**src/rtl/lcd_view_scheduler_pkg.sv**
```systemverilog
// Shared types and helpers for the LCD view scheduler: view encoding,
// one-hot enable mapping and the scheduler FSM state enum.
package lcd_view_pkg;

    typedef enum logic [1:0] {
        VIEW_CLOCK     = 2'd0,
        VIEW_SET       = 2'd1,
        VIEW_STOPWATCH = 2'd2,
        VIEW_ALARM     = 2'd3
    } view_t;

    typedef enum logic [2:0] {
        ST_SHOW      = 3'd0,
        ST_PEND      = 3'd1,
        ST_RING_PEND = 3'd2,
        ST_RING      = 3'd3,
        ST_RESTORE   = 3'd4
    } sched_state_t;

    // CLOCK lands on the MSB so the enable reads left to right in view order.
    function automatic logic [3:0] onehot(input view_t v);
        return 4'b1000 >> v;
    endfunction

    function automatic view_t next_view(input view_t v);
        return view_t'(v + 2'd1);
    endfunction

endpackage

```
**src/rtl/lcd_view_scheduler_if.sv**
```systemverilog
// Control/status bundle between buttons/timekeeping, the view scheduler
// and the text-LCD driver.
interface lcd_view_scheduler_if;

    logic       mode_btn;
    logic       ack_btn;
    logic       alarm_hit;
    logic       tick_1hz;
    logic       frame_done;
    logic [3:0] enable;
    logic       ring;
    logic       busy;

    // master: the surrounding logic that produces events and consumes view selects
    modport master (
        output mode_btn,
        output ack_btn,
        output alarm_hit,
        output tick_1hz,
        output frame_done,
        input  enable,
        input  ring,
        input  busy
    );

    // slave: the scheduler itself
    modport slave (
        input  mode_btn,
        input  ack_btn,
        input  alarm_hit,
        input  tick_1hz,
        input  frame_done,
        output enable,
        output ring,
        output busy
    );

endinterface

```
**src/rtl/lcd_view_scheduler_frame_switch_timer.sv**
```systemverilog
// Frame-synchronised switch point: fires on frame_done, or after a watchdog
// interval if the LCD driver never reports a completed frame.
module frame_switch_timer #(
    parameter int FRAME_TIMEOUT = 1024
) (
    input  logic clk,
    input  logic resetn,
    input  logic arm,
    input  logic frame_done,
    output logic switch_now
);

    localparam int WD_W = $clog2(FRAME_TIMEOUT);
    localparam logic [WD_W-1:0] WD_LAST = WD_W'(FRAME_TIMEOUT - 1);

    logic [WD_W-1:0] wd_cnt_reg;

    assign switch_now = arm && (frame_done || (wd_cnt_reg == WD_LAST));

    // Dropping arm for one cycle is how the owner restarts the interval.
    always_ff @(posedge clk or negedge resetn) begin
        if (!resetn) begin
            wd_cnt_reg <= '0;
        end else if (!arm || switch_now) begin
            wd_cnt_reg <= '0;
        end else begin
            wd_cnt_reg <= wd_cnt_reg + 1'b1;
        end
    end

endmodule

```
**src/rtl/lcd_view_scheduler.sv**
```systemverilog
// Chooses the view shown by the text-LCD driver, applying every change on a
// frame boundary and letting an alarm preempt and later restore the view.
module lcd_view_scheduler
    import lcd_view_pkg::*;
#(
    parameter int          RING_SECS     = 30,
    parameter int          FRAME_TIMEOUT = 1024,
    parameter logic [1:0]  RESET_VIEW    = 2'd0
) (
    input  logic                  clk,
    input  logic                  resetn,
    lcd_view_scheduler_if.slave   bus
);

    localparam view_t      RST_VIEW  = view_t'(RESET_VIEW);
    localparam logic [7:0] RING_LAST = 8'(RING_SECS);

    sched_state_t state_reg;
    view_t        cur_view_reg;
    view_t        pend_view_reg;
    view_t        saved_view_reg;
    logic [7:0]   sec_cnt_reg;
    logic [3:0]   enable_reg;
    logic         ring_reg;
    logic         busy_reg;

    logic         arm;
    logic         switch_now;
    logic         pend_abort;
    logic         dismiss;

    // An alarm in PEND re-enters a switching state, so the watchdog must restart.
    assign pend_abort = (state_reg == ST_PEND) && bus.alarm_hit;
    assign arm        = ((state_reg == ST_PEND) || (state_reg == ST_RING_PEND) ||
                         (state_reg == ST_RESTORE)) && !pend_abort;
    assign dismiss    = bus.ack_btn || bus.mode_btn || (sec_cnt_reg == RING_LAST);

    frame_switch_timer #(
        .FRAME_TIMEOUT (FRAME_TIMEOUT)
    ) u_switch_timer (
        .clk        (clk),
        .resetn     (resetn),
        .arm        (arm),
        .frame_done (bus.frame_done),
        .switch_now (switch_now)
    );

    always_ff @(posedge clk or negedge resetn) begin
        if (!resetn) begin
            state_reg      <= ST_SHOW;
            cur_view_reg   <= RST_VIEW;
            pend_view_reg  <= RST_VIEW;
            saved_view_reg <= RST_VIEW;
            sec_cnt_reg    <= '0;
            enable_reg     <= onehot(RST_VIEW);
            ring_reg       <= 1'b0;
            busy_reg       <= 1'b0;
        end else begin
            case (state_reg)
                ST_SHOW: begin
                    if (bus.alarm_hit) begin
                        saved_view_reg <= cur_view_reg;
                        pend_view_reg  <= VIEW_ALARM;
                        ring_reg       <= 1'b1;
                        busy_reg       <= 1'b1;
                        state_reg      <= ST_RING_PEND;
                    end else if (bus.mode_btn) begin
                        pend_view_reg  <= next_view(cur_view_reg);
                        busy_reg       <= 1'b1;
                        state_reg      <= ST_PEND;
                    end
                end

                ST_PEND: begin
                    if (bus.alarm_hit) begin
                        saved_view_reg <= cur_view_reg;
                        pend_view_reg  <= VIEW_ALARM;
                        ring_reg       <= 1'b1;
                        state_reg      <= ST_RING_PEND;
                    end else if (switch_now) begin
                        // A same-cycle mode press loses to the frame boundary.
                        cur_view_reg   <= pend_view_reg;
                        enable_reg     <= onehot(pend_view_reg);
                        busy_reg       <= 1'b0;
                        state_reg      <= ST_SHOW;
                    end else if (bus.mode_btn) begin
                        pend_view_reg  <= next_view(pend_view_reg);
                    end
                end

                ST_RING_PEND: begin
                    if (switch_now) begin
                        cur_view_reg   <= pend_view_reg;
                        enable_reg     <= onehot(pend_view_reg);
                        busy_reg       <= 1'b0;
                        sec_cnt_reg    <= '0;
                        state_reg      <= ST_RING;
                    end
                end

                ST_RING: begin
                    if (dismiss) begin
                        ring_reg       <= 1'b0;
                        pend_view_reg  <= saved_view_reg;
                        busy_reg       <= 1'b1;
                        sec_cnt_reg    <= '0;
                        state_reg      <= ST_RESTORE;
                    end else if (bus.tick_1hz) begin
                        sec_cnt_reg    <= sec_cnt_reg + 8'd1;
                    end
                end

                ST_RESTORE: begin
                    if (switch_now) begin
                        cur_view_reg   <= pend_view_reg;
                        enable_reg     <= onehot(pend_view_reg);
                        busy_reg       <= 1'b0;
                        state_reg      <= ST_SHOW;
                    end
                end

                default: begin
                    state_reg   <= ST_SHOW;
                    sec_cnt_reg <= '0;
                    busy_reg    <= 1'b0;
                    ring_reg    <= 1'b0;
                end
            endcase
        end
    end

    assign bus.enable = enable_reg;
    assign bus.ring   = ring_reg;
    assign bus.busy   = busy_reg;

endmodule
```
**src/flat_wrapper.sv**
```systemverilog
// flat-port wrapper written by rule: the top's interface ports become plain ports
module lcd_view_scheduler_flat import lcd_view_pkg::*;
#(
    parameter int          RING_SECS     = 30,
    parameter int          FRAME_TIMEOUT = 1024,
    parameter logic [1:0]  RESET_VIEW    = 2'd0
)
  (clk, resetn, bus_mode_btn, bus_ack_btn, bus_alarm_hit, bus_tick_1hz, bus_frame_done, bus_enable, bus_ring, bus_busy);
  lcd_view_scheduler_if bus_i ();
  input  logic clk;
  input  logic resetn;
  input wire logic [$bits(bus_i.mode_btn)-1:0] bus_mode_btn;
  input wire logic [$bits(bus_i.ack_btn)-1:0] bus_ack_btn;
  input wire logic [$bits(bus_i.alarm_hit)-1:0] bus_alarm_hit;
  input wire logic [$bits(bus_i.tick_1hz)-1:0] bus_tick_1hz;
  input wire logic [$bits(bus_i.frame_done)-1:0] bus_frame_done;
  output wire logic [$bits(bus_i.enable)-1:0] bus_enable;
  output wire logic [$bits(bus_i.ring)-1:0] bus_ring;
  output wire logic [$bits(bus_i.busy)-1:0] bus_busy;
  assign bus_i.mode_btn = bus_mode_btn;
  assign bus_i.ack_btn = bus_ack_btn;
  assign bus_i.alarm_hit = bus_alarm_hit;
  assign bus_i.tick_1hz = bus_tick_1hz;
  assign bus_i.frame_done = bus_frame_done;
  assign bus_enable = bus_i.enable;
  assign bus_ring = bus_i.ring;
  assign bus_busy = bus_i.busy;
  lcd_view_scheduler #(.RING_SECS(RING_SECS), .FRAME_TIMEOUT(FRAME_TIMEOUT), .RESET_VIEW(RESET_VIEW)) u_core (.clk(clk), .resetn(resetn), .bus(bus_i));
endmodule
```
**config.mk**
```make
export PLATFORM = asap7
export DESIGN_NAME = lcd_view_scheduler_flat
export DESIGN_NICKNAME = d
export VERILOG_FILES = /design/src/rtl/lcd_view_scheduler_pkg.sv /design/src/rtl/lcd_view_scheduler_if.sv /design/src/rtl/lcd_view_scheduler_frame_switch_timer.sv /design/src/rtl/lcd_view_scheduler.sv /design/src/flat_wrapper.sv
export SDC_FILE = /design/constraint.sdc
export NUM_CORES = 1
export LEC_CHECK = 0
export BUFFER_PORTS_ARGS = -buffer_cell BUFx2_ASAP7_75t_R
export CAP_MARGIN = 20
export CORE_MARGIN = 2
export CORE_UTILIZATION = 40
export CORNER = BC
export CTS_BUF_LIST = BUFx2_ASAP7_75t_R
export CTS_CLUSTER_DIAMETER = 10
export DETAILED_ROUTE_END_ITERATION = 7
export GPL_TIMING_DRIVEN = 0
export PLACE_DENSITY = 0.63
export SYNTH_ARGS = -nofsm -noshare
export SYNTH_HDL_FRONTEND = slang
export SYNTH_SLANG_ARGS = --single-unit
export TNS_END_PERCENT = 1
```
**constraint.sdc**
```tcl
# times in ps, capacitances in fF
create_clock -name clk -period 190 [get_ports clk]
set_input_delay 38 -clock clk [delete_from_list [all_inputs] [get_ports clk]]
set_output_delay 38 -clock clk [all_outputs]
set_load 5 [all_outputs]
```
==> results of run 1 <==
## cell type report
cell class | count | area share (%)
timing repair buffer | 30 | 7.19
clock buffer | 6 | 1.28
clock inverter | 2 | 0.385
inverter | 20 | 2.61
multi-input combinational | 129 | 40.1
sequential | 33 | 36.7
buffer | 6 | 2.35
tap | 60 | 5.14
tie | 33 | 4.24
## critical path: stages, from the launching register on
cell         delay (ps)
DFFASRHQNx1          51
NOR3x1               16
AND5x2               36
OR2x2                23
OA211x2              25
BUFx6f               16
NAND2x2              13
OAI21x1              13
## synthesized netlist by cell type (2+ instances only)
cell,instances
AND3x1,10
OR3x1,6
OR2x2,5
BUFx2,2
INVx1,19
DFFASRHQNx1,33
OAI21x1,11
OR3x4,2
OA211x2,2
BUFx6f,2
OA21x2,9
AND2x2,11
AO21x1,14
AOI21x1,9
AND4x1,2
NOR2x1,4
OAI22x1,2
OR4x1,7
BUFx3,2
XOR2x2,4
NAND2x1,17
AO32x1,4
## cell families after synthesis
kind of cell / share of synthesized area [%]
and+or+nand+nor: 23.6
AOI/OAI and AO/OA: 22.2
DFF: 45.7
buffers and inverters: 5.48
xor gates and xnor gates: 2.34
adders and majority gates: 0.479
other: 0.160
## layer usage
layer	GRT usage [%]	share of wire, %
M6	0	0
M3	8.19	50
M5	1.55	3.1
M2	9.59	41
M7	0	0
M4	1.00	6.1
## layout by cell type, fill, tap and decap left out, drive strengths merged, types with 2 or more instances in the layout
master,synthesis,final
AND3,10,10
BUF,6,42
AO21,15,15
OAI21,11,11
INV,20,22
OR4,7,7
TIEHI,1,33
OAI22,2,2
OA21,9,9
NOR2,4,4
OA211,2,2
OR2,5,5
AOI21,9,9
AND4,3,3
DFFASRHQN,33,33
OR3,8,8
AND2,11,11
XOR2,4,4
NAND2,18,18
AO32,4,4
## what timing repair did
item / 4_1_cts / 5_1_grt
resized for setup: 7 / 3
pin swaps: 5 / 4
endpoints found under the setup margin: 27 / 24
cloned: 1 / 0
setup buffers: 17 / 0
## per-stage QoR
stage	hold WS (ps)	TNS (ps)	setup slack [ps]	util, %	total power, uW
6_report	13.6	-195	-18.6	51.2	1170
3_5_place_dp	39.3	-501	-32.4	47.3	979
3_3_place_gp	38.8	-497	-31.6	47.3	978
5_1_grt	15.6	-276	-24.7	51.2	1220
4_1_cts	15.5	-196	-18.3	50.8	1170
2_1_floorplan	12.2	-189	-18.5	-	895
## worst paths after layout
path	start	end	slack [ps]	depth (start not counted)
worst max-delay path	u_core.sec_cnt_reg[3]	u_core.sec_cnt_reg[7]	-19	7
worst min-delay path	resetn	u_core.sec_cnt_reg[3]	14	1
worst max register to register	u_core.sec_cnt_reg[3]	u_core.sec_cnt_reg[7]	-19	7
worst min register to register	u_core.saved_view_reg[1]	u_core.saved_view_reg[1]	39	1
max in group asynchronous	resetn	u_core.bus.enable[3]	130	1
min in group clk	bus_alarm_hit	u_core.state_reg[0]	35	4
## power by group through the flow
stage	sequential (uW)	clock, uW	combinational (uW)
3_5_place_dp	373	0	606
2_1_floorplan	364	0	530
3_3_place_gp	373	0	606
5_1_grt	357	149	714
6_report	353	138	681
4_1_cts	353	142	676
==> qor.yml, run 1 <==
drt:
  wl_m3_microns: 244
  totalWireLength_microns: 488
  vias: 1942
  routed_via_density: 6.09
  drtPass1Iterations: 4
  postRouteAntennaNets: 0
  wire_per_inst_microns: 1.53
  drtIter0Drc: 69
  wl_m4_microns: 30
  drc: 0
  wl_m2_microns: 198
sta:
  period_minus_slack_ps: 209
  slew_violations: 0
  slew_headroom_pct: 67.2
  clock_skew_ps: 3.59
  worst_pin_slew_ps: 105
  setup_violations: 17
  setup_ws_ps: -18.6
  rsz0062_at_grt: "true"
  hold_viol: 0
  clock.fmax_ghz: 4.79
  fin_crit_sh_pct: 110
yosys:
  syn_area_sq_um: 27.4
  synth-seq-cells: 33
  ys_top_cells_by_area: "DFFASRHQNx1 46%, NAND2x1 5.4%, OAI21x1 4.7%"
  syn_inst: 189
  synth_top_cell_by_area: "DFFASRHQNx1"
  yosysWarnings: 1
  synth_top_area_share_pct: 45.7
  dominantRegCellSynth: "DFFASRHQNx1"
  ys_seq_area_share_pct: 45.7
  synthArstFlopShare_pct: 100
  syn_avg_cell_area_sq_um: 0.145
  synth_cell_type_count: 34
worst_setup_path:
  end_kind: "flip-flop"
  crit_type: "reg2reg"
  worst-path-max-fanout: 6
  start_kind: "flip-flop"
  critPathArrivalTime_ps: 233
  required_ps: 215
pwr:
  p_seq_share_pct: 30.1
  p_int_uw: 666
  p_per_area_mw_per_mm2: 34400
  combinationalPowerShare_pct: 58.1
  p_sw_uw: 505
  cellLeakagePower_uw: 0.0179
  p_clk_share_pct: 11.8
  p_sw_share_pct: 43.1
  max-vdd-ir-drop_uv: 7850
run_status:
  status: "finished with violations"
  failed_checks: "negative setup slack"
grt:
  grt_max_degree: 34
  groute.usage.overall_pct: 4.17
  grt_pass1_wl_microns: 847
  grt-ovfl-total: 0
  grt_pass1_vias: 1847
worst_hold_path:
  hp-class: "in2async"
clock_network:
  cts_buffer_depth: 2
  postCtsHoldBufs: 0
  clock_latency_ps: 38
  numCtsBuffers: 5
  htreeDepth: 2
  cts_root_buf: "BUFx2"
  cts_tree: "built"
  clk_pin_slew_ps: 24
  clock-sinks: 33
floorplan:
  die_y_microns: 12.3
  start_util_pct: 41.2
  ios: 13
  fp.dieW_microns: 12.3
  core-area_sq_um: 66.5
  die-area_sq_um: 151
  rows: 30
placement:
  place.gp.congestion: 0.568
  dpl.cell_count: 293
  dp_hpwl_microns: 343
  io_buffers: 12
  dpl_cell_area_sq_um: 31.4
cells_and_area:
  nNetsFinal: 265
  largest_reg_flops: 10
  drive_gt1_share_pct: 33.6
  area_growth_pct: 24.3
  antenna_cells: 0
  final_area_sq_um: 34.1
  fin_cells: 319
  nFillCells: 357
  multi_input_area_sq_um: 13.6
  seq_area_sq_um: 12.5
run:
  cap_violations: 0
Power figures use the tool's default switching activity.
==> run 2, diff against run 1 <==
- ABC_AREA: unset -> 1
- PLACE_DENSITY: 0.63 -> unset
- PLACE_DENSITY_LB_ADDON: unset -> 0.15
==> qor.yml, run 2 <==
cells_and_area:
  antenna_cells: 0
  drive_gt1_share_pct: 28.1
  fin_cells: 402
  area_growth_pct: 25.6
  seq_area_sq_um: 12.5
  largest_reg_flops: 10
  multi_input_area_sq_um: 17.9
  nNetsFinal: 344
  final_cell_mix: "43 x NAND2x1, 41 x INVx1, 33 x DFFASRHQNx1, 33 x TIEHIx1, 31 x NOR2x1"
  layout_commonest_cell: "NAND2x1"
  post-route-util_pct: 52.9
  nFillCells: 474
grt:
  grt_pass1_wl_microns: 914
  grt-ovfl-total: 0
  grt_max_degree: 34
  groute.usage.overall_pct: 4.16
  grt_pass1_vias: 1987
floorplan:
  die-area_sq_um: 169
  rows: 32
  core-area_sq_um: 77.0
  die_y_microns: 13.0
  start_util_pct: 42.1
  ios: 13
  fp.dieW_microns: 13.0
drt:
  drc: 0
  wl_m4_microns: 24
  wl_m2_microns: 229
  drtPass1Iterations: 2
  totalWireLength_microns: 556
  wl_m3_microns: 283
  postRouteAntennaNets: 0
  routed_via_density: 5.54
  drtIter0Drc: 13
  vias: 2229
  wire_per_inst_microns: 1.38
placement:
  dpl.cell_count: 364
  dp_hpwl_microns: 401
  io_buffers: 12
  pre_cts_slack_ps: -19.4
  place.gp.congestion: 0.529
clock_network:
  cts_root_buf: "BUFx2"
  clock_latency_ps: 39
  numCtsBuffers: 5
  htreeDepth: 2
  cts_tree: "built"
  clk_pin_slew_ps: 26
  clock-sinks: 33
  postCtsHoldBufs: 0
  cts_buffer_depth: 2
sta:
  slew_headroom_pct: 64.3
  fin_crit_sh_pct: 98.4
  hold_viol: 0
  clock.fmax_ghz: 5.35
  worst_pin_slew_ps: 114
  rsz0062_at_grt: "true"
  clock_skew_ps: 3.98
  setup_violations: 0
  slew_violations: 0
  setup_ws_ps: 2.98
  period_minus_slack_ps: 187
worst_setup_path:
  required_ps: 217
  start_kind: "flip-flop"
  worst-path-max-fanout: 4
  critPathArrivalTime_ps: 214
  crit_type: "reg2reg"
  end_kind: "flip-flop"
yosys:
  synthTopCellsByCount: "47 x NAND2x1, 42 x INVx1, 33 x DFFASRHQNx1, 33 x NOR2x1, 17 x OAI21x1"
  syn_avg_cell_area_sq_um: 0.127
  yosysWarnings: 1
  synthArstFlopShare_pct: 100
  synth_top_area_share_pct: 38.6
  ys_seq_area_share_pct: 38.6
  synth_cell_type_count: 23
  synth-seq-cells: 33
  synth_top_cell_by_area: "DFFASRHQNx1"
  ys_top_cells_by_area: "DFFASRHQNx1 39%, NAND2x1 13%, NOR2x1 8.9%"
  dominantRegCellSynth: "DFFASRHQNx1"
  syn_inst: 256
  syn_area_sq_um: 32.4
  synth.most_common_cell: "NAND2x1"
run:
  cap_violations: 0
run_status:
  status: "complete, no violations"
pwr:
  p_per_area_mw_per_mm2: 32600
  cellLeakagePower_uw: 0.0217
  p_total_uw: 1330
  max-vdd-ir-drop_uv: 6340
worst_hold_path:
  hp-class: "in2async"
==> run 2: path summary, 6_finish.rpt <==
check	startpoint	endpoint	slack, ps	depth (start not counted)
worst max register to register	u_core.u_switch_timer.wd_cnt_reg[0]	u_core.cur_view_reg[0]	3	9
worst max-delay path	u_core.u_switch_timer.wd_cnt_reg[0]	u_core.cur_view_reg[0]	3	9
min in group clk	bus_tick_1hz	u_core.sec_cnt_reg[7]	25	4
max in group asynchronous	resetn	u_core.bus.enable[3]	126	1
worst min-delay path	resetn	u_core.bus.enable[2]	15	1
worst min register to register	u_core.bus.ring	u_core.bus.ring	39	1
==> run 2: per-stage QoR <==
step	cell area (sq um)	TNS (ps)	hold WS, ps
finish	40.7	0	15.2
global route	40.7	-41.0	14.4
CTS	39.2	-1.05	16.3
detailed placement	36.6	-275	38.3
global placement	36.6	-260	38.2
floorplan	33.8	-19.2	12.2
==> run 2: where the power goes <==
part           total [uW]  switching (uW)  leakage, uW  internal [uW]
clock network         142            98.6     0.000348           43.1
registers             331            47.5      0.00350            284
logic                 854             487       0.0178            367
total                1330             634       0.0217            694
==> run 2: routing by layer <==
metal | GRT usage [%] | share of wire, % | vias up
M3 | 8.37 | 51 | 53
M4 | 1.43 | 4.3 | 16
M5 | 1.24 | 3.2 | 0
M6 | 0 | 0 | 0
M1 | - | - | 915
M7 | 0 | 0 | -
M2 | 9.16 | 41 | 1245
==> run 2: worst max-delay path, stage by stage (launching register included) <==
cell         delay (ps)
DFFASRHQNx1          51
NOR2x2               16
NAND2x2              13
NOR2x1               10
AOI21x1              19
BUFx6f               18
NOR2x2               10
BUFx6f               15
NOR2x1                7
AO21x1               13
==> run 2: kinds of logic after synthesis <==
| group | synth area share, % |
|---|---|
| flip-flops | 38.6 |
| AND/OR/NAND/NOR | 35.7 |
| AO/OA/AOI/OAI | 14.5 |
| other | 0.135 |
| buffers and inverters | 8.18 |
| XOR/XNOR | 2.97 |
==> run 2: layout make-up <==
type | count | share of cell area (%)
plain buffers | 3 | 1.07
clock buffers | 5 | 0.895
clock inverters | 3 | 0.501
inverters | 48 | 5.62
multi-input cells | 171 | 43.9
flip-flops and latches | 33 | 30.7
well taps | 64 | 4.58
tie cells | 33 | 3.54
repair buffers | 42 | 9.17
==> run 2: repair_timing <==
item / 4_1_cts / 5_1_grt
setup endpoints to repair: 27 / 23
resized for setup: 7 / 9
pin swaps: 8 / 19
setup buffers: 17 / 13
==> run 3, diff against run 2 <==
- CELL_PAD_IN_SITES_DETAIL_PLACEMENT: unset -> 0
- CELL_PAD_IN_SITES_GLOBAL_PLACEMENT: unset -> 1
==> qor.yml, run 3 (synthesis gave the netlist of run 2 again) <==
grt:
  grt-ovfl-total: 0
  grt_max_degree: 34
  grt_pass1_wl_microns: 914
  grt_pass1_vias: 2034
  groute.usage.overall_pct: 4.17
clock_network:
  clock_latency_ps: 39
  postCtsHoldBufs: 0
  htreeDepth: 2
  clock-sinks: 33
  clk_pin_slew_ps: 25
  cts_buffer_depth: 2
  numCtsBuffers: 5
  cts_tree: "built"
  cts_root_buf: "BUFx2"
drt:
  drtIter0Drc: 41
  vias: 2151
  drtPass1Iterations: 3
  wire_per_inst_microns: 1.39
  routed_via_density: 5.38
  totalWireLength_microns: 554
  drc: 0
  postRouteAntennaNets: 0
cells_and_area:
  layout_commonest_cell: "NAND2x1"
  area_growth_pct: 24.5
  antenna_cells: 0
  nNetsFinal: 342
  seq_area_sq_um: 12.5
  nFillCells: 449
  drive_gt1_share_pct: 27.7
  multi_input_area_sq_um: 17.8
  final_cell_mix: "42 x NAND2x1, 41 x INVx1, 33 x DFFASRHQNx1, 33 x TIEHIx1, 31 x NOR2x1"
  largest_reg_flops: 10
  post-route-util_pct: 52.4
worst_setup_path:
  start_kind: "flip-flop"
  timing.rr.start: "u_core.state_reg[0]"
  crit_family: "simple AND/OR/NAND/NOR gates"
  critPathArrivalTime_ps: 213
  crit_start: "u_core.state_reg[0]"
  cp.buffers_inverters: 2
  crit_type: "reg2reg"
  critical_path.slowest_cell: "DFFASRHQNx1"
  slowest_delay_ps: 45
  required_ps: 215
  crit_top_cell: "NAND2x1"
  end_kind: "flip-flop"
  worst-path-max-fanout: 7
  cp_cell_sequence: "BUFx6f > INVx2 > AND3x4 > NAND2x1 > NOR2x2 > AOI21x1 > NAND2x2 > NAND2x1 > NAND2x1"
sta:
  slew_violations: 0
  rsz0062_at_grt: "true"
  fin_setup_tns_ps: 0
  worst_pin_slew_ps: 112
  slew_headroom_pct: 65.1
  fin_crit_sh_pct: 98.9
  clock_skew_ps: 3.36
  period_minus_slack_ps: 188
  clock.fmax_ghz: 5.32
  hold_viol: 0
  setup_violations: 0
  worst_hold_slack_ps: 15.3
floorplan:
  rows: 32
  start_util_pct: 42.1
  die_y_microns: 13.0
  core-area_sq_um: 77.0
  fp.dieW_microns: 13.0
  ios: 13
  die-area_sq_um: 169
pwr:
  cellLeakagePower_uw: 0.0211
  max-vdd-ir-drop_uv: 6400
  p_per_area_mw_per_mm2: 32500
run:
  cap_violations: 0
worst_hold_path:
  hp-class: "in2async"
placement:
  io_buffers: 12
  dp_hpwl_microns: 404
  place.gp.congestion: 0.533
run_status:
  status: "complete, no violations"
run 3: cell types whose count changed in the layout (fill, tap and decap cells not counted), sizes merged:
cell,previous run,this run
INV,51,50
BUF,50,49
run 3: through the flow:
step                area, sq um  std cells  setup WS, ps  power [uW]
CTS                        39.1        390        -0.453        1270
detailed placement         36.6        364         -19.9        1040
finish                     40.4        400          2.08        1310
global route               40.4        400         -5.09        1370
floorplan                  33.8        288         -2.88         956
global placement           36.6        364         -19.8        1040
run 3: report_power, final:
part           total [uW]  internal, uW  switching, uW  leakage, uW
logic                 837           363            474       0.0172
registers             334           284           50.0      0.00350
clock network         142          46.8           94.8     0.000342
total                1310           693            618       0.0211
run 3: area by class of cell:
class | instances | share of cell area (%)
Clock buffer | 6 | 1.08
Tap cell | 64 | 4.62
Inverter | 48 | 5.53
Timing Repair Buffer | 40 | 8.67
Clock inverter | 2 | 0.325
Sequential cell | 33 | 31.0
Buffer | 3 | 1.08
Multi-Input combinational cell | 171 | 44.1
Tie cell | 33 | 3.58
run 3: worst register-to-register path, stage by stage, from the launching register on:
cell and delay (ps):
DFFASRHQNx1 45, BUFx6f 18, INVx2 14, AND3x4 24, NAND2x1 10, NOR2x2 10, AOI21x1 10, NAND2x2 21
NAND2x1 13, NAND2x1 11
run 3: routing by layer:
| layer | up-vias | track usage, % | wire, microns |
|---|---|---|---|
| M7 | - | 0 | 0 |
| M6 | 0 | 0 | 0 |
| M5 | 0 | 1.17 | 17 |
| M4 | 15 | 1.55 | 33 |
| M3 | 62 | 8.39 | 279 |
| M2 | 1163 | 9.15 | 223 |
| M1 | 911 | - | - |
run 3: repair_timing:
action,in CTS,in global routing
endpoints found under the setup margin,27,25
gates resized for setup,5,7
pin swaps,11,20
setup buffers,18,10
run 3: worst paths after layout:
kind                                           endpoint  slack, ps  cells past startpoint
worst min-delay path              u_core.sec_cnt_reg[3]         15                      1
worst max register to register    u_core.sec_cnt_reg[3]          2                      9
worst max-delay path              u_core.sec_cnt_reg[3]          2                      9
min in group clk                u_core.pend_view_reg[1]         27                      4
max in group asynchronous          u_core.bus.enable[3]        130                      1
worst min register to register          u_core.bus.ring         39                      1
